$ cat src/rtl/ftdi_pkg.sv
// Shared constants and state encoding for the FTDI transmit arbiter.
package ftdi_pkg;

  localparam int unsigned BYTE_W = 8;
  localparam logic [3:0] HDR_TAG = 4'hA;

  typedef enum logic [2:0] {
    ST_IDLE  = 3'd0,
    ST_GRANT = 3'd1,
    ST_HDR   = 3'd2,
    ST_DATA  = 3'd3
  } state_t;

  // Index width for n requesters; never below one bit so N_REQ=1 still has a field.
  function automatic int unsigned idx_width(input int unsigned n);
    return (n > 1) ? $clog2(n) : 1;
  endfunction

endpackage

$ cat src/rtl/rr_arbiter.sv
// Combinational round-robin search: first asserted request at or after ptr, modulo N_REQ.
module rr_arbiter
  import ftdi_pkg::*;
#(
  parameter int unsigned N_REQ = 4,
  localparam int unsigned IDX_W = idx_width(N_REQ)
) (
  input  logic [N_REQ-1:0] req,
  input  logic [IDX_W-1:0] ptr,
  output logic [IDX_W-1:0] idx,
  output logic             found
);

  logic [IDX_W-1:0] cand;

  // Walk the requesters starting at ptr; the first hit wins.
  always_comb begin
    found = 1'b0;
    idx   = '0;
    cand  = '0;
    for (int unsigned i = 0; i < N_REQ; i++) begin
      cand = IDX_W'((32'(ptr) + i) % N_REQ);
      if (!found && req[cand]) begin
        found = 1'b1;
        idx   = cand;
      end
    end
  end

endmodule

$ cat src/rtl/ftdi_tx_arbiter.sv
// Shares the FTDI byte-transmit path between N_REQ byte streams. Round-robin arbitration,
// grant held for a whole packet (or MAX_LEN bytes), aborted after TIMEOUT cycles without ack.
// Define FTDI_ARB_HEADER_EN to prefix each grant with a {HDR_TAG, channel} header byte.
module ftdi_tx_arbiter
  import ftdi_pkg::*;
#(
  parameter int unsigned N_REQ   = 4,
  parameter int unsigned MAX_LEN = 64,
  parameter int unsigned TIMEOUT = 255
) (
  input  logic                    in_clk,
  input  logic                    in_rst,
  input  logic [N_REQ-1:0]        in_req_valid,
  input  logic [BYTE_W*N_REQ-1:0] in_req_data,
  input  logic [N_REQ-1:0]        in_req_last,
  output logic [N_REQ-1:0]        out_req_ready,
  output logic [BYTE_W-1:0]       out_link_data,
  output logic                    out_link_data_rdy,
  input  logic                    in_link_ack,
  output logic [N_REQ-1:0]        out_grant,
  output logic                    out_busy,
  output logic                    out_timeout
);

  localparam int unsigned IDX_W = idx_width(N_REQ);
  localparam int unsigned CNT_W = $clog2(MAX_LEN + 1);
  localparam int unsigned TMO_W = (TIMEOUT > 1) ? $clog2(TIMEOUT) : 1;

  state_t           state_q, state_d;
  logic [IDX_W-1:0] gnt_q, gnt_d;
  logic [IDX_W-1:0] rr_ptr_q, rr_ptr_d;
  logic [CNT_W-1:0] cnt_q, cnt_d;
  logic [TMO_W-1:0] tmo_q, tmo_d;

  logic [IDX_W-1:0]  win_idx;
  logic              win_found;
  logic [IDX_W-1:0]  next_ptr;
  logic              sel_valid;
  logic              sel_last;
  logic [BYTE_W-1:0] sel_data;
  logic              active;
  logic              link_rdy;
  logic              link_write;
  logic              expire;

  rr_arbiter #(
    .N_REQ(N_REQ)
  ) u_rr_arbiter (
    .req  (in_req_valid),
    .ptr  (rr_ptr_q),
    .idx  (win_idx),
    .found(win_found)
  );

  assign sel_valid = in_req_valid[gnt_q];
  assign sel_last  = in_req_last[gnt_q];
  assign sel_data  = in_req_data[BYTE_W*gnt_q +: BYTE_W];
  assign next_ptr  = (gnt_q == IDX_W'(N_REQ - 1)) ? '0 : gnt_q + IDX_W'(1);

  // Link-side handshake; a write never happens in a reset cycle.
  always_comb begin
    active   = (state_q == ST_DATA);
    link_rdy = (state_q == ST_DATA) && sel_valid;
`ifdef FTDI_ARB_HEADER_EN
    if (state_q == ST_HDR) begin
      active   = 1'b1;
      link_rdy = 1'b1;
    end
`endif
  end

  assign link_write = in_link_ack && link_rdy && !in_rst;
  // Ack in the expiry cycle wins, so expiry requires the absence of a write.
  assign expire = (TIMEOUT != 0) && active && !link_write && !in_rst &&
                  (tmo_q == TMO_W'(TIMEOUT - 1));
  assign out_timeout = expire;

  // Output mux: header byte, selected lane, or idle zeros.
  always_comb begin
    out_link_data     = '0;
    out_link_data_rdy = link_rdy;
    out_req_ready     = '0;
    out_grant         = '0;
    out_busy          = active;
    if (active) begin
      out_grant[gnt_q] = 1'b1;
    end
    unique case (state_q)
`ifdef FTDI_ARB_HEADER_EN
      ST_HDR: out_link_data = {HDR_TAG, 4'(gnt_q)};
`endif
      ST_DATA: begin
        out_link_data        = sel_data;
        out_req_ready[gnt_q] = link_write;
      end
      default: ;
    endcase
  end

  // Next-state logic for the grant FSM, byte counter and ack timer.
  always_comb begin
    state_d  = state_q;
    gnt_d    = gnt_q;
    rr_ptr_d = rr_ptr_q;
    cnt_d    = cnt_q;
    tmo_d    = tmo_q;
    unique case (state_q)
      ST_IDLE: begin
        cnt_d = '0;
        tmo_d = '0;
        if (|in_req_valid) state_d = ST_GRANT;
      end
      ST_GRANT: begin
        tmo_d = '0;
        if (win_found) begin
          gnt_d = win_idx;
`ifdef FTDI_ARB_HEADER_EN
          state_d = ST_HDR;
`else
          state_d = ST_DATA;
`endif
        end else begin
          state_d = ST_IDLE;
        end
      end
`ifdef FTDI_ARB_HEADER_EN
      ST_HDR: begin
        if (link_write) begin
          state_d = ST_DATA;
          tmo_d   = '0;
        end else if (expire) begin
          state_d  = ST_IDLE;
          rr_ptr_d = next_ptr;
        end else begin
          tmo_d = tmo_q + TMO_W'(1);
        end
      end
`endif
      ST_DATA: begin
        if (link_write) begin
          cnt_d = cnt_q + CNT_W'(1);
          tmo_d = '0;
          if (sel_last || (cnt_q == CNT_W'(MAX_LEN - 1))) begin
            state_d  = ST_IDLE;
            rr_ptr_d = next_ptr;
            cnt_d    = '0;
          end
        end else if (expire) begin
          state_d  = ST_IDLE;
          rr_ptr_d = next_ptr;
          cnt_d    = '0;
        end else begin
          tmo_d = tmo_q + TMO_W'(1);
        end
      end
      default: state_d = ST_IDLE;
    endcase
  end

  // State registers with synchronous reset.
  always_ff @(posedge in_clk) begin
    if (in_rst) begin
      state_q  <= ST_IDLE;
      gnt_q    <= '0;
      rr_ptr_q <= '0;
      cnt_q    <= '0;
      tmo_q    <= '0;
    end else begin
      state_q  <= state_d;
      gnt_q    <= gnt_d;
      rr_ptr_q <= rr_ptr_d;
      cnt_q    <= cnt_d;
      tmo_q    <= tmo_d;
    end
  end

endmodule

$ cat config.mk
export PLATFORM = ihp-sg13g2
export DESIGN_NAME = ftdi_tx_arbiter
export DESIGN_NICKNAME = d
export VERILOG_FILES = /design/src/rtl/ftdi_pkg.sv /design/src/rtl/rr_arbiter.sv /design/src/rtl/ftdi_tx_arbiter.sv
export SDC_FILE = /design/constraint.sdc
export NUM_CORES = 1
export LEC_CHECK = 0
export BUFFER_PORTS_ARGS = -buffer_cell sg13g2_buf_4
export CORE_UTILIZATION = 48
export CTS_CLUSTER_DIAMETER = 120
export DETAILED_ROUTE_END_ITERATION = 12
export PLACE_DENSITY = 0.76
export SKIP_LAST_GASP = 1
export SYNTH_ARGS = -nofsm -noshare
export SYNTH_HDL_FRONTEND = slang
export SYNTH_HIERARCHICAL = 1
export SYNTH_SLANG_ARGS = --single-unit
$ cat constraint.sdc
create_clock -name in_clk -period 2.1 [get_ports in_clk]
set_input_delay 0.105 -clock in_clk [delete_from_list [all_inputs] [get_ports in_clk]]
set_output_delay 0.105 -clock in_clk [all_outputs]
set_load 0.05 [all_outputs]
# After elaboration in Yosys (flattened, before gate mapping)
# Index checks and enable logic that the tools add are counted.
[totals]
register_bits = 22
output_inout_bits = 19
word_cells = 98
[op_classes]
n_addsub = 6
n_lt_le_gt_ge = 6
n_eq_ne = 10
shift = 1
mux = 42
n_bitwise = 1
reduce_logical = 27
[ops]
columns = ["cell", "count"]
rows = [
  ["32-bit by 6-bit indexed part select with 8-bit output", 1],
  ["8-bit 2-to-1 mux", 3],
  ["7-bit 2-to-1 mux", 3],
  ["2-bit 2-to-1 mux", 9],
  ["8-bit case mux with 2 select lines", 1],
  ["2-bit by 3-bit less-than comparator with 1-bit output, second input constant", 5],
  ["7-bit case mux with 2 select lines", 1],
  ["1-bit binary-select mux with 2-bit select", 6],
  ["3-bit 2-to-1 mux", 4],
  ["1-bit 2-to-1 mux", 11],
  ["1-bit logical AND", 10],
  ["3-bit case mux with 3 select lines", 1],
  ["8-bit by 1-bit adder with 8-bit output, second input constant", 1],
  ["8-bit equality test, second input constant", 1],
  ["4-bit 2-to-1 mux", 2],
  ["7-bit by 1-bit adder with 7-bit output, second input constant", 1],
  ["7-bit by 6-bit equality test with 1-bit output, second input constant", 1],
  ["3-bit by 2-bit inequality test with 1-bit output, second input constant", 2],
  ["2-bit AND reduction", 3],
  ["3-bit AND reduction", 2],
  ["2-bit nonzero test", 3],
  ["1-bit zero test", 5],
  ["2-bit by 1-bit adder with 2-bit output, second input constant", 2],
  ["2-bit adder, second input constant", 2],
  ["13 further kinds", 13],
]

# Longest topological paths before layout
# Gate-level depths: netlist of run 1.
[logic_depth]
word_depth = 14
mapped_depth = 7

# Cells and area by module
# The synthesis of run 1 kept the hierarchy.
[modules_own_cells]
columns = ["mod", "instances", "cells_per_inst", "area_per_inst_um2"]
rows = [
  ["ftdi_tx_arbiter", 1, 182, 2850.4],
  ["rr_arbiter", 1, 14, 136.1],
]

# Worst setup path before layout of run 1
# Ideal clock, no wire load.
[synth_timing]
path_kind = "register to output"
from = "reg gnt_q[1]"
to = "out out_req_ready[0]"
arrival_time_ns = 1.218
required_ns = 1.995
slack_ns = 0.777
path_stages_with_launch = 7
n_path_buf = 2
path_cell_list = "dfrbpq_1 buf_16 mux2_1 and3_1 o21ai_1 buf_2 nor3_1"
[synth_via]
elab_chain_len = 7
elab_cells_between_ends = 12
cone_classes = "2 x order compare; 5 x mux; 1 x bitwise; 4 x reduce/logical"
[synth_lines]
columns = ["item", "line", "rtl"]
rows = [
  ["start: declaration", "ftdi_tx_arbiter.sv:30", "logic [IDX_W-1:0] gnt_q, gnt_d;"],
  ["start signal: assignment", "ftdi_tx_arbiter.sv:170", "gnt_q <= gnt_d;"],
  ["branches (longest 5 deep; another with 2-bit by 3-bit less-than comparator with 1-bit output)", "--", ""],
  ["4-bit AND (no line) (*)", "--", ""],
  ["4-bit 2-to-1 mux (*)", "ftdi_tx_arbiter.sv:88", "unique case (state_q)"],
  ["end: declaration", "ftdi_tx_arbiter.sv:16", "output logic [N_REQ-1:0] out_req_ready,"],
]
# Every way passes the cells marked *. The select of a mux whose other input is x is not followed.

# Final worst setup path of run 1
[layout_timing]
from = "reg gnt_q[0]"
to = "out out_link_data[5]"
[layout_via]
elab_chain_len = 2
[layout_lines]
columns = ["item", "line", "rtl"]
rows = [
  ["32-bit by 6-bit indexed part select with 8-bit output", "ftdi_tx_arbiter.sv:57", "assign sel_data = in_req_data[BYTE_W*gnt_q +: BYTE_W];"],
  ["8-bit 2-to-1 mux", "ftdi_tx_arbiter.sv:88", ""],
  ["end: declaration", "ftdi_tx_arbiter.sv:17", "output logic [BYTE_W-1:0] out_link_data,"],
]
# No other way between the ends.

==> run summary, run 1 <==
r2r setup slk: 0.72 ns
WL/cell: 22.9 um
Max Freq: 645 MHz
die area: 13,000 um2
Cell Pwr Density: 222 nW/um2
TritonCTS Buffers: 5
cts repair resizes: 0
max-fanout violation count: 0
Top Family by Delay on Critical Path: buffers and inverters
end of the critical path: out_link_data[5]
synth unique cells: 33
Critical Path Start Type: flop
Post-Synthesis Cell Area: 2990 um2
post-synthesis sequential area ratio: 0.344
area delta synth->final: 36.1%
total wire length: 6550 um
Die Ht: 114 um
CP arrival: 1.45 ns
Req. time, crit path: 2.00 ns
commonest non-fill, non-tap cells in the layout: 66 x buf_4, 21 x dfrbpq_1, 21 x tiehi, 20 x nor2_1, 19 x o21ai_1
final setup TNS: 0 ns
worst-margin pin slew: 0.395 ns
Hold Crit Class: input pin to flop
Clock Tree Root: buf_4
# port buffers: 61
# setup viols final: 0
Crit path buffers/inverters: 3
final non-filler cell total: 286
DIE WIDTH: 114 um
critical path type: flop to primary output
Tmin final: 1.55 ns
#FFs+latches synth: 21
share of cells above drive strength 1: 0.245
drt pass-1 iters: 4
Gate Count Post-Synth: 196
Clock Skews: 0.00271 ns
largest fanout on the critical path: 8
DRT antenna net count: 0
Fin. Hold Viols: 0
FP Rows: 20
H-tree levels: 2
Synth Area per Inst: 15.2 um2
cells along the critical path: buf_1, buf_1, mux4_1, and2_1, buf_4
R2R Path Start: gnt_q[1]
Final Wtd Congestion: 0.504
Max stage delay on crit path: 0.30 ns
Setup crit start: gnt_q[0]
status: completed
Main synth FF type: dfrbpq_1
Pleak: 138 nW
largest net degree at the start of global routing: 9
initial core utilization: 0.505
vias per inst: 5.50
Cell Count Post-Placement: 278
I/O pins: 62
Critical Path Most Common Cell: buf_1
Reg2Reg Capture Point: tmo_q[6]
WP depth: 5
core area: 5910 um2
Critical Path End Type: primary output
Sink Count: 21
global route total overflow: 0
Iteration-0 DRC Markers: 72
DP Wirelength: 5510 um
DRC violations left: 0
Slew headroom: 0.842
Peak VDD IR: 0.00205 V
vias: 1,574
tap cells: 0
first-pass GRT wire length: 10,400 um
final max-slew violation count: 0
post-CTS setup buffer count: 0
fin crit share: 0.738
R2R depth: 6
Diodes inserted: 0
Max clock buf depth: 2
GRT Total Usage: 0.0735
# hold bufs at CTS: 0
initial antenna violation count: 0
Max-Cap Viols: 0
most common cell after layout, fill and taps aside: buf_4
Nets: 328
unrepaired setup endpoints after global routing: no
vias in the first global route: 1,666
CTS tree: built
CP max stage cell: dfrbpq_1
Syn. warnings: 4
Worst-path clk slew: 0.04 ns
Worst-Skew Late Latency: 0.19 ns
[synth_stat cells (2+ instances only)]
library cell,number,area share
a21oi_1,12,0.036
a221oi_1,3,0.015
and2_1,13,0.039
and3_1,4,0.017
and4_1,3,0.015
buf_1,3,0.0073
buf_2,2,0.0061
dfrbpq_1,21,0.34
inv_1,11,0.020
mux2_1,9,0.055
mux2_2,2,0.013
mux4_1,8,0.10
nand2_1,12,0.029
nand2b_1,10,0.030
nand3_1,9,0.027
nand4_1,3,0.011
nor2_1,20,0.049
nor2b_1,10,0.030
nor3_1,4,0.012
nor4_1,4,0.015
o21ai_1,19,0.058
xnor2_1,2,0.0097
xor2_1,2,0.0097
[layer usage]
metal	vias to the layer above	global-route usage	routed length, um
Metal3	13	0.102	2510
Metal4	0	0	57
Metal2	688	0.204	3980
Metal1	873	-	-
Metal5	-	0	0
[registers in the layout, summed over array words and instances, names as in the netlist]
name,flops
cnt_q,7
rr_ptr_q,2
gnt_q,2
tmo_q,8
state_q,2
[stage by stage]
stage	setup WS (ns)	total power (W)	cell area [um2]	hold slack (ns)	utilization
after floorplan	0.777	0.000654	3130	0.236	-
after global placement	0.738	0.000720	3980	0.271	0.672
after detailed placement	0.752	0.000721	3980	0.270	0.672
after CTS	0.538	0.000906	4060	0.215	0.687
after global routing	0.438	0.000935	4060	0.232	0.687
final	0.550	0.000902	4060	0.221	0.687
[cell type report]
class | count | area [um2]
clock buffers | 5 | 72.6
clock inverters | 3 | 16.3
fillers | 314 | 1850
inverters | 12 | 67.1
multi-input cells | 155 | 1780
flip-flops and latches | 21 | 1030
tie cells | 21 | 152
repair buffers | 69 | 943
[where the power goes]
group	internal (W)	switching (W)
clock network	0.0000921	0.0000941
logic	0.0000905	0.0000701
registers	0.000547	0.00000762
[kinds of logic after synthesis]
group / synth area share
flip-flops: 0.344
other: 0.00243
multiplexers: 0.170
AND/OR/NAND/NOR: 0.295
AO/OA/AOI/OAI: 0.113
XOR/XNOR: 0.0194
buffers and inverters: 0.0559
[worst min-delay path: stages]
cell	delay [ns]
buf_4	0.07
buf_1	0.15
a21oi_1	0.06
[worst min-delay path by stage]
stage          slack, ns  endpoint      from  cells after the start
2_1_floorplan       0.24  tmo_q[7]    in_rst                      3
3_3_place_gp        0.27  cnt_q[6]  cnt_q[6]                      2
3_5_place_dp        0.27  cnt_q[6]  cnt_q[6]                      2
4_1_cts             0.21  tmo_q[0]    in_rst                      3
5_1_grt             0.23  tmo_q[0]    in_rst                      3
6_report            0.22  tmo_q[0]    in_rst                      3
No activity file was read; power rests on OpenSTA's default activity.
==> run 2: changes to the inputs <==
==> constraint.sdc (replaced) <==
create_clock -name in_clk -period 1.45 [get_ports in_clk]
set_input_delay 0.0725 -clock in_clk [delete_from_list [all_inputs] [get_ports in_clk]]
set_output_delay 0.0725 -clock in_clk [all_outputs]
set_load 0.05 [all_outputs]
==> run 2 against run 1 <==
Net effect:
- wire length rose by 0.58%
- clock power is 45% higher
- cell area is 1.4% higher
- first-iteration DRC count fell by 11%
- sequential power is 45% higher
- final cell count rose by 2.4%
- clock skew about the same
- via count rose by 3.1%
- total power rose by 45%
- clock-buffer cell count stayed put
- critical path type unchanged
- critical endpoint is now out_req_ready[0]
- highest routed layer is now Metal5
==> run summary, run 2 (synthesis gave the netlist of run 1 again) <==
wire length on Metal3: 2520 um (+0.16%)
unrepaired setup endpoints after global routing: no
initial antenna violation count: 0 (unchanged)
Iteration-0 DRC Markers: 64 (-11%)
vias: 1,623 (+3.1%)
vias per inst: 5.54 (+0.65%)
FP Rows: 20 (unchanged)
fin crit share: 0.915
Hold Crit Class: input pin to flop
tap cells: 0 (unchanged)
worst-margin pin slew: 0.385 ns (-0.0100 ns)
DRC violations left: 0 (unchanged)
max FFs per register: 8 (unchanged)
Tmin final: 1.33 ns
Biggest register: tmo_q
Critical Path Start Type: flop
top flop regs: tmo_q: 8 flops, cnt_q: 7 flops
Critical Path End Type: primary output
Nets: 335 (+2.1%)
final max-slew violation count: 0 (unchanged)
Reg area: 1030 um2 (+0.35%)
Worst-path clk slew: 0.04 ns (about the same)
pre-CTS setup slack: 0.159 ns (-0.593 ns)
r2r setup slk: 0.17 ns (-0.55 ns)
DP Wirelength: 5570 um (+1.2%)
most common cell after layout, fill and taps aside: buf_4
final setup TNS: 0 ns (unchanged)
critical path type: flop to primary output
Layout fillers: 290 (-7.6%)
Metal4 WL post-DR: 90 um (+58%)
H-tree levels: 2 (unchanged)
max-fanout violation count: 0 (unchanged)
Diodes inserted: 0 (unchanged)
largest net degree at the start of global routing: 9 (unchanged)
Cell Pwr Density: 318 nW/um2 (+43%)
share of cells above drive strength 1: 0.253 (+0.00780)
Max stage delay on crit path: 0.23 ns (-0.07 ns)
commonest non-fill, non-tap cells in the layout: 66 x buf_4, 21 x tiehi, 20 x nor2_1, 19 x o21ai_1, 19 x dfrbpq_1
I/O pins: 62 (unchanged)
Max clock buf depth: 2 (unchanged)
initial core utilization: 0.505 (unchanged)
first-pass GRT wire length: 10,200 um (-1.6%)
WL/cell: 22.5 um (-1.8%)
TritonCTS Buffers: 5 (unchanged)
wl on Metal2: 3970 um (about the same)
drt pass-1 iters: 4 (unchanged)
Pleak: 139 nW (+0.46%)
Worst-Skew Late Latency: 0.19 ns (about the same)
setup ws final: 0.123 ns (-0.427 ns)
die area: 13,000 um2 (unchanged)
Die Ht: 114 um (unchanged)
Multi-input gate area: 1780 um2 (unchanged)
DRT antenna net count: 0 (unchanged)
Final Wtd Congestion: 0.505 (+0.30%)
CP max stage cell: dfrbpq_1
cells along the critical path: nand2_2, inv_2, and3_1, o21ai_1, buf_1, nor3_1, buf_4
status: completed
vias in the first global route: 1,584 (-4.9%)
Slew headroom: 0.846 (+0.00401)
global route total overflow: 0 (unchanged)
# setup viols final: 0 (unchanged)
worst hold margin: 0.174 ns (-0.0470 ns)
GRT Total Usage: 0.0721 (-0.00138)
Sink Count: 21 (unchanged)
DIE WIDTH: 114 um (unchanged)
Max-Cap Viols: 0 (unchanged)
total wire length: 6580 um (+0.58%)
core area: 5910 um2 (unchanged)
# port buffers: 61 (unchanged)
Fin. Hold Viols: 0 (unchanged)
CP arrival: 1.25 ns (-0.20 ns)
Clock Skews: 0.00313 ns (+0.000419 ns)
area delta synth->final: 38.0%
Clock Tree Root: buf_4
CTS tree: built
Peak VDD IR: 0.00415 V (+100%)
Req. time, crit path: 1.38 ns (-0.62 ns)
Max Freq: 753 MHz
largest fanout on the critical path: 7 (-1)
[run 2: changes by cell type in the layout (fill, tap and decap cells not counted)]
cell / delta
buf_1: +6
dfrbpq_1: -2
dfrbpq_2: +2
buf_2: +1
inv_1: -1
inv_2: +1
[run 2: critical path: cells and delay by family, from the launching register on]
kind            cells  cell delay (ns)
simple gates        3             0.34
compound gates      1             0.12
flops               1             0.23
buf+inv             3             0.37
[run 2: area by class of cell]
type / count / share of cell area
clock buffers: 5 / 0.0176
flip-flops and latches: 21 / 0.250
inverters: 12 / 0.0167
clock inverters: 3 / 0.00396
multi-input cells: 155 / 0.433
repair buffers: 76 / 0.242
tie cells: 21 / 0.0370
[run 2: where the power goes]
part	internal [W]	switching, W	total (W)
Combinational	0.000133	0.000103	0.000236
Sequential	0.000794	0.0000106	0.000805
Clock	0.000133	0.000135	0.000269
[run 2: final timing paths]
path	startpoint	to	cells after the start
worst max register to register	gnt_q[1]	cnt_q[1]	5
worst min-delay path	in_link_ack	tmo_q[5]	4
worst max-delay path	state_q[0]	out_req_ready[0]	7
worst min register to register	cnt_q[6]	cnt_q[6]	2
[run 2: stage by stage]
step	util	std cells	area, um2	power (W)
floorplan	-	216	3130	0.000947
global placement	0.678	283	4010	0.00104
detailed placement	0.678	283	4010	0.00105
CTS	0.693	291	4100	0.00131
global route	0.697	293	4120	0.00135
finish	0.697	293	4120	0.00131
[run 2: per-layer routing]
metal | part of all wire | track usage | vias to the layer above
Metal1 | - | - | 887
Metal2 | 0.60 | 0.199 | 703
Metal3 | 0.38 | 0.102 | 31
Metal4 | 0.014 | 0 | 2
Metal5 | 0.00015 | 0 | -
[run 2: what timing repair did]
action | in CTS | in global routing
setup buffers | 0 | 2
hold buffers | 0 | 0
resized for setup | 0 | 4
setup endpoints to repair | 0 | 12
==> run 3: changes to the inputs <==
==> constraint.sdc (replaced) <==
create_clock -name in_clk -period 1.45 [get_ports in_clk]
set_input_delay 0.145 -clock in_clk [delete_from_list [all_inputs] [get_ports in_clk]]
set_output_delay 0.145 -clock in_clk [all_outputs]
set_load 0.05 [all_outputs]
==> run 3 against run 2 <==
Net effect:
- clock-buffer cell count unchanged
- largest power group unchanged
- critical endpoint is now out_link_data[2]
- total power decreased by 0.28%
- wire length decreased by 3.1%
- register-to-register slack improved by 0.04 ns
- hold slack improved by 0.061 ns
- final cell count unchanged
- largest cell class unchanged
- first-iteration DRC count decreased by 27%
==> run summary, run 3 (synthesis gave the netlist of run 1 again) <==
initial antenna violation count: 0 (unchanged)
most common cell after layout, fill and taps aside: buf_4
vias per inst: 5.35 (-3.5%)
wire length on Metal3: 2570 um (+2.2%)
Worst-Skew Late Latency: 0.19 ns (about the same)
Pleak: 138 nW (-0.53%)
GRT Total Usage: 0.0708 (-0.00138)
DP Wirelength: 5460 um (-2.1%)
DRC violations left: 0 (unchanged)
CP max stage cell: mux4_1
Critical Path End Type: primary output
Die Ht: 114 um (unchanged)
worst-margin pin slew: 0.275 ns (-0.110 ns)
Diodes inserted: 0 (unchanged)
global route total overflow: 0 (unchanged)
Worst-path clk slew: 0.05 ns (about the same)
Req. time, crit path: 1.31 ns (-0.07 ns)
Metal4 WL post-DR: 58 um (-36%)
Tmin final: 1.35 ns (+0.0267 ns)
vias in the first global route: 1,642 (+3.7%)
Power, Total: 0.00131 W (-0.28%)
Final Wtd Congestion: 0.489 (-3.2%)
Crit path buffers/inverters: 2 (-1)
wl on Metal2: 3750 um (-5.7%)
area delta synth->final: 38.1% (about the same)
Reg area: 1030 um2 (+0.18%)
Max Freq: 738 MHz (-2.0%)
first-pass GRT wire length: 10,100 um (-1.1%)
Max-Cap Viols: 0 (unchanged)
TritonCTS Buffers: 5 (unchanged)
Cell Pwr Density: 317 nW/um2 (-0.32%)
# setup viols final: 0 (unchanged)
initial core utilization: 0.505 (unchanged)
core area: 5910 um2 (unchanged)
unrepaired setup endpoints after global routing: no
Max clock buf depth: 2 (unchanged)
Iteration-0 DRC Markers: 47 (-27%)
Max stage delay on crit path: 0.30 ns (+0.07 ns)
Multi-input gate area: 1780 um2 (unchanged)
DRT antenna net count: 0 (unchanged)
CTS tree: built
status: completed
Layout fillers: 299 (+3.1%)
Top Family by Delay on Critical Path: buffers and inverters
# hold bufs at CTS: 0 (unchanged)
DIE WIDTH: 114 um (unchanged)
Critical Path Start Type: flop
Peak VDD IR: 0.00304 V (-27%)
vias: 1,567 (-3.5%)
Clock Skews: 0.00591 ns (+0.00279 ns)
final max-slew violation count: 0 (unchanged)
# port buffers: 61 (unchanged)
max FFs per register: 8 (unchanged)
tap cells: 0 (unchanged)
die area: 13,000 um2 (unchanged)
top flop regs: tmo_q: 8 flops, cnt_q: 7 flops
cells along the critical path: buf_1, mux4_1, and2_1, buf_4
Sink Count: 21 (unchanged)
Slew headroom: 0.890 (+0.0439)
commonest non-fill, non-tap cells in the layout: 66 x buf_4, 21 x tiehi, 20 x nor2_1, 19 x o21ai_1, 18 x dfrbpq_1
Core Util, Final: 0.697 (about the same)
drt pass-1 iters: 4 (unchanged)
max-fanout violation count: 0 (unchanged)
total wire length: 6380 um (-3.1%)
Biggest register: tmo_q
critical path type: flop to primary output
Hold Crit Class: input pin to flop
Nets: 335 (unchanged)
CP arrival: 1.21 ns (-0.04 ns)
final setup TNS: 0 ns (unchanged)
Fin. Hold Viols: 0 (unchanged)
largest net degree at the start of global routing: 9 (unchanged)
largest fanout on the critical path: 8 (+1)
FP Rows: 20 (unchanged)
Clock Tree Root: buf_4
share of cells above drive strength 1: 0.256 (+0.00341)
fin crit share: 0.934 (+0.0184)
WL/cell: 21.8 um (-3.1%)
I/O pins: 62 (unchanged)
H-tree levels: 2 (unchanged)
run 3: cell types whose count changed in the layout (fill, tap and decap cells not counted):
cell      before  now
dfrbpq_1      19   18
dfrbpq_2       2    3
run 3: path summary, 6_finish.rpt:
kind / startpoint / to / slack (ns) / cells after the start
setup / recovery: gnt_q[0] / out_link_data[2] / 0.1 / 4
hold / removal: in_rst / gnt_q[1] / 0.24 / 3
setup reg to reg: gnt_q[0] / cnt_q[6] / 0.21 / 6
hold reg to reg: cnt_q[6] / cnt_q[6] / 0.28 / 2
run 3: tightest hold or removal path: stages:
cell and delay [ns]:
buf_4 0.08, buf_1 0.13, nor2b_1 0.05
run 3: per-layer routing:
metal,vias up,track usage,share of wire
Metal5,-,0,0
Metal4,0,0,0.0091
Metal3,13,0.108,0.40
Metal2,668,0.184,0.59
Metal1,886,-,-
run 3: final cells by class:
cell class | instances | area share
clock buffers | 5 | 0.0176
clock inverters | 3 | 0.00396
inverters | 12 | 0.0167
multi-input cells | 155 | 0.432
flip-flops and latches | 21 | 0.251
tie cells | 21 | 0.0370
repair buffers | 76 | 0.242
run 3: repair_timing:
action	CTS	global route
resized for setup	0	5
hold endpoints to repair	0	0
endpoints found under the setup margin	0	4
setup buffers	0	2
run 3: power breakdown:
group / internal [W] / switching (W) / total [W]
registers: 0.000795 / 0.00000934 / 0.000804
logic: 0.000133 / 0.000101 / 0.000235
clock network: 0.000133 / 0.000133 / 0.000266
run 3: stage by stage:
step                instance area (um2)  setup WS [ns]  hold slack (ns)  instances
finish                             4120         0.0958            0.236        293
global route                       4120         0.0110            0.253        293
CTS                                4100         0.0169            0.238        291
detailed placement                 4010          0.217            0.272        283
global placement                   4010          0.249            0.266        283
floorplan                          3130         0.0871            0.255        216
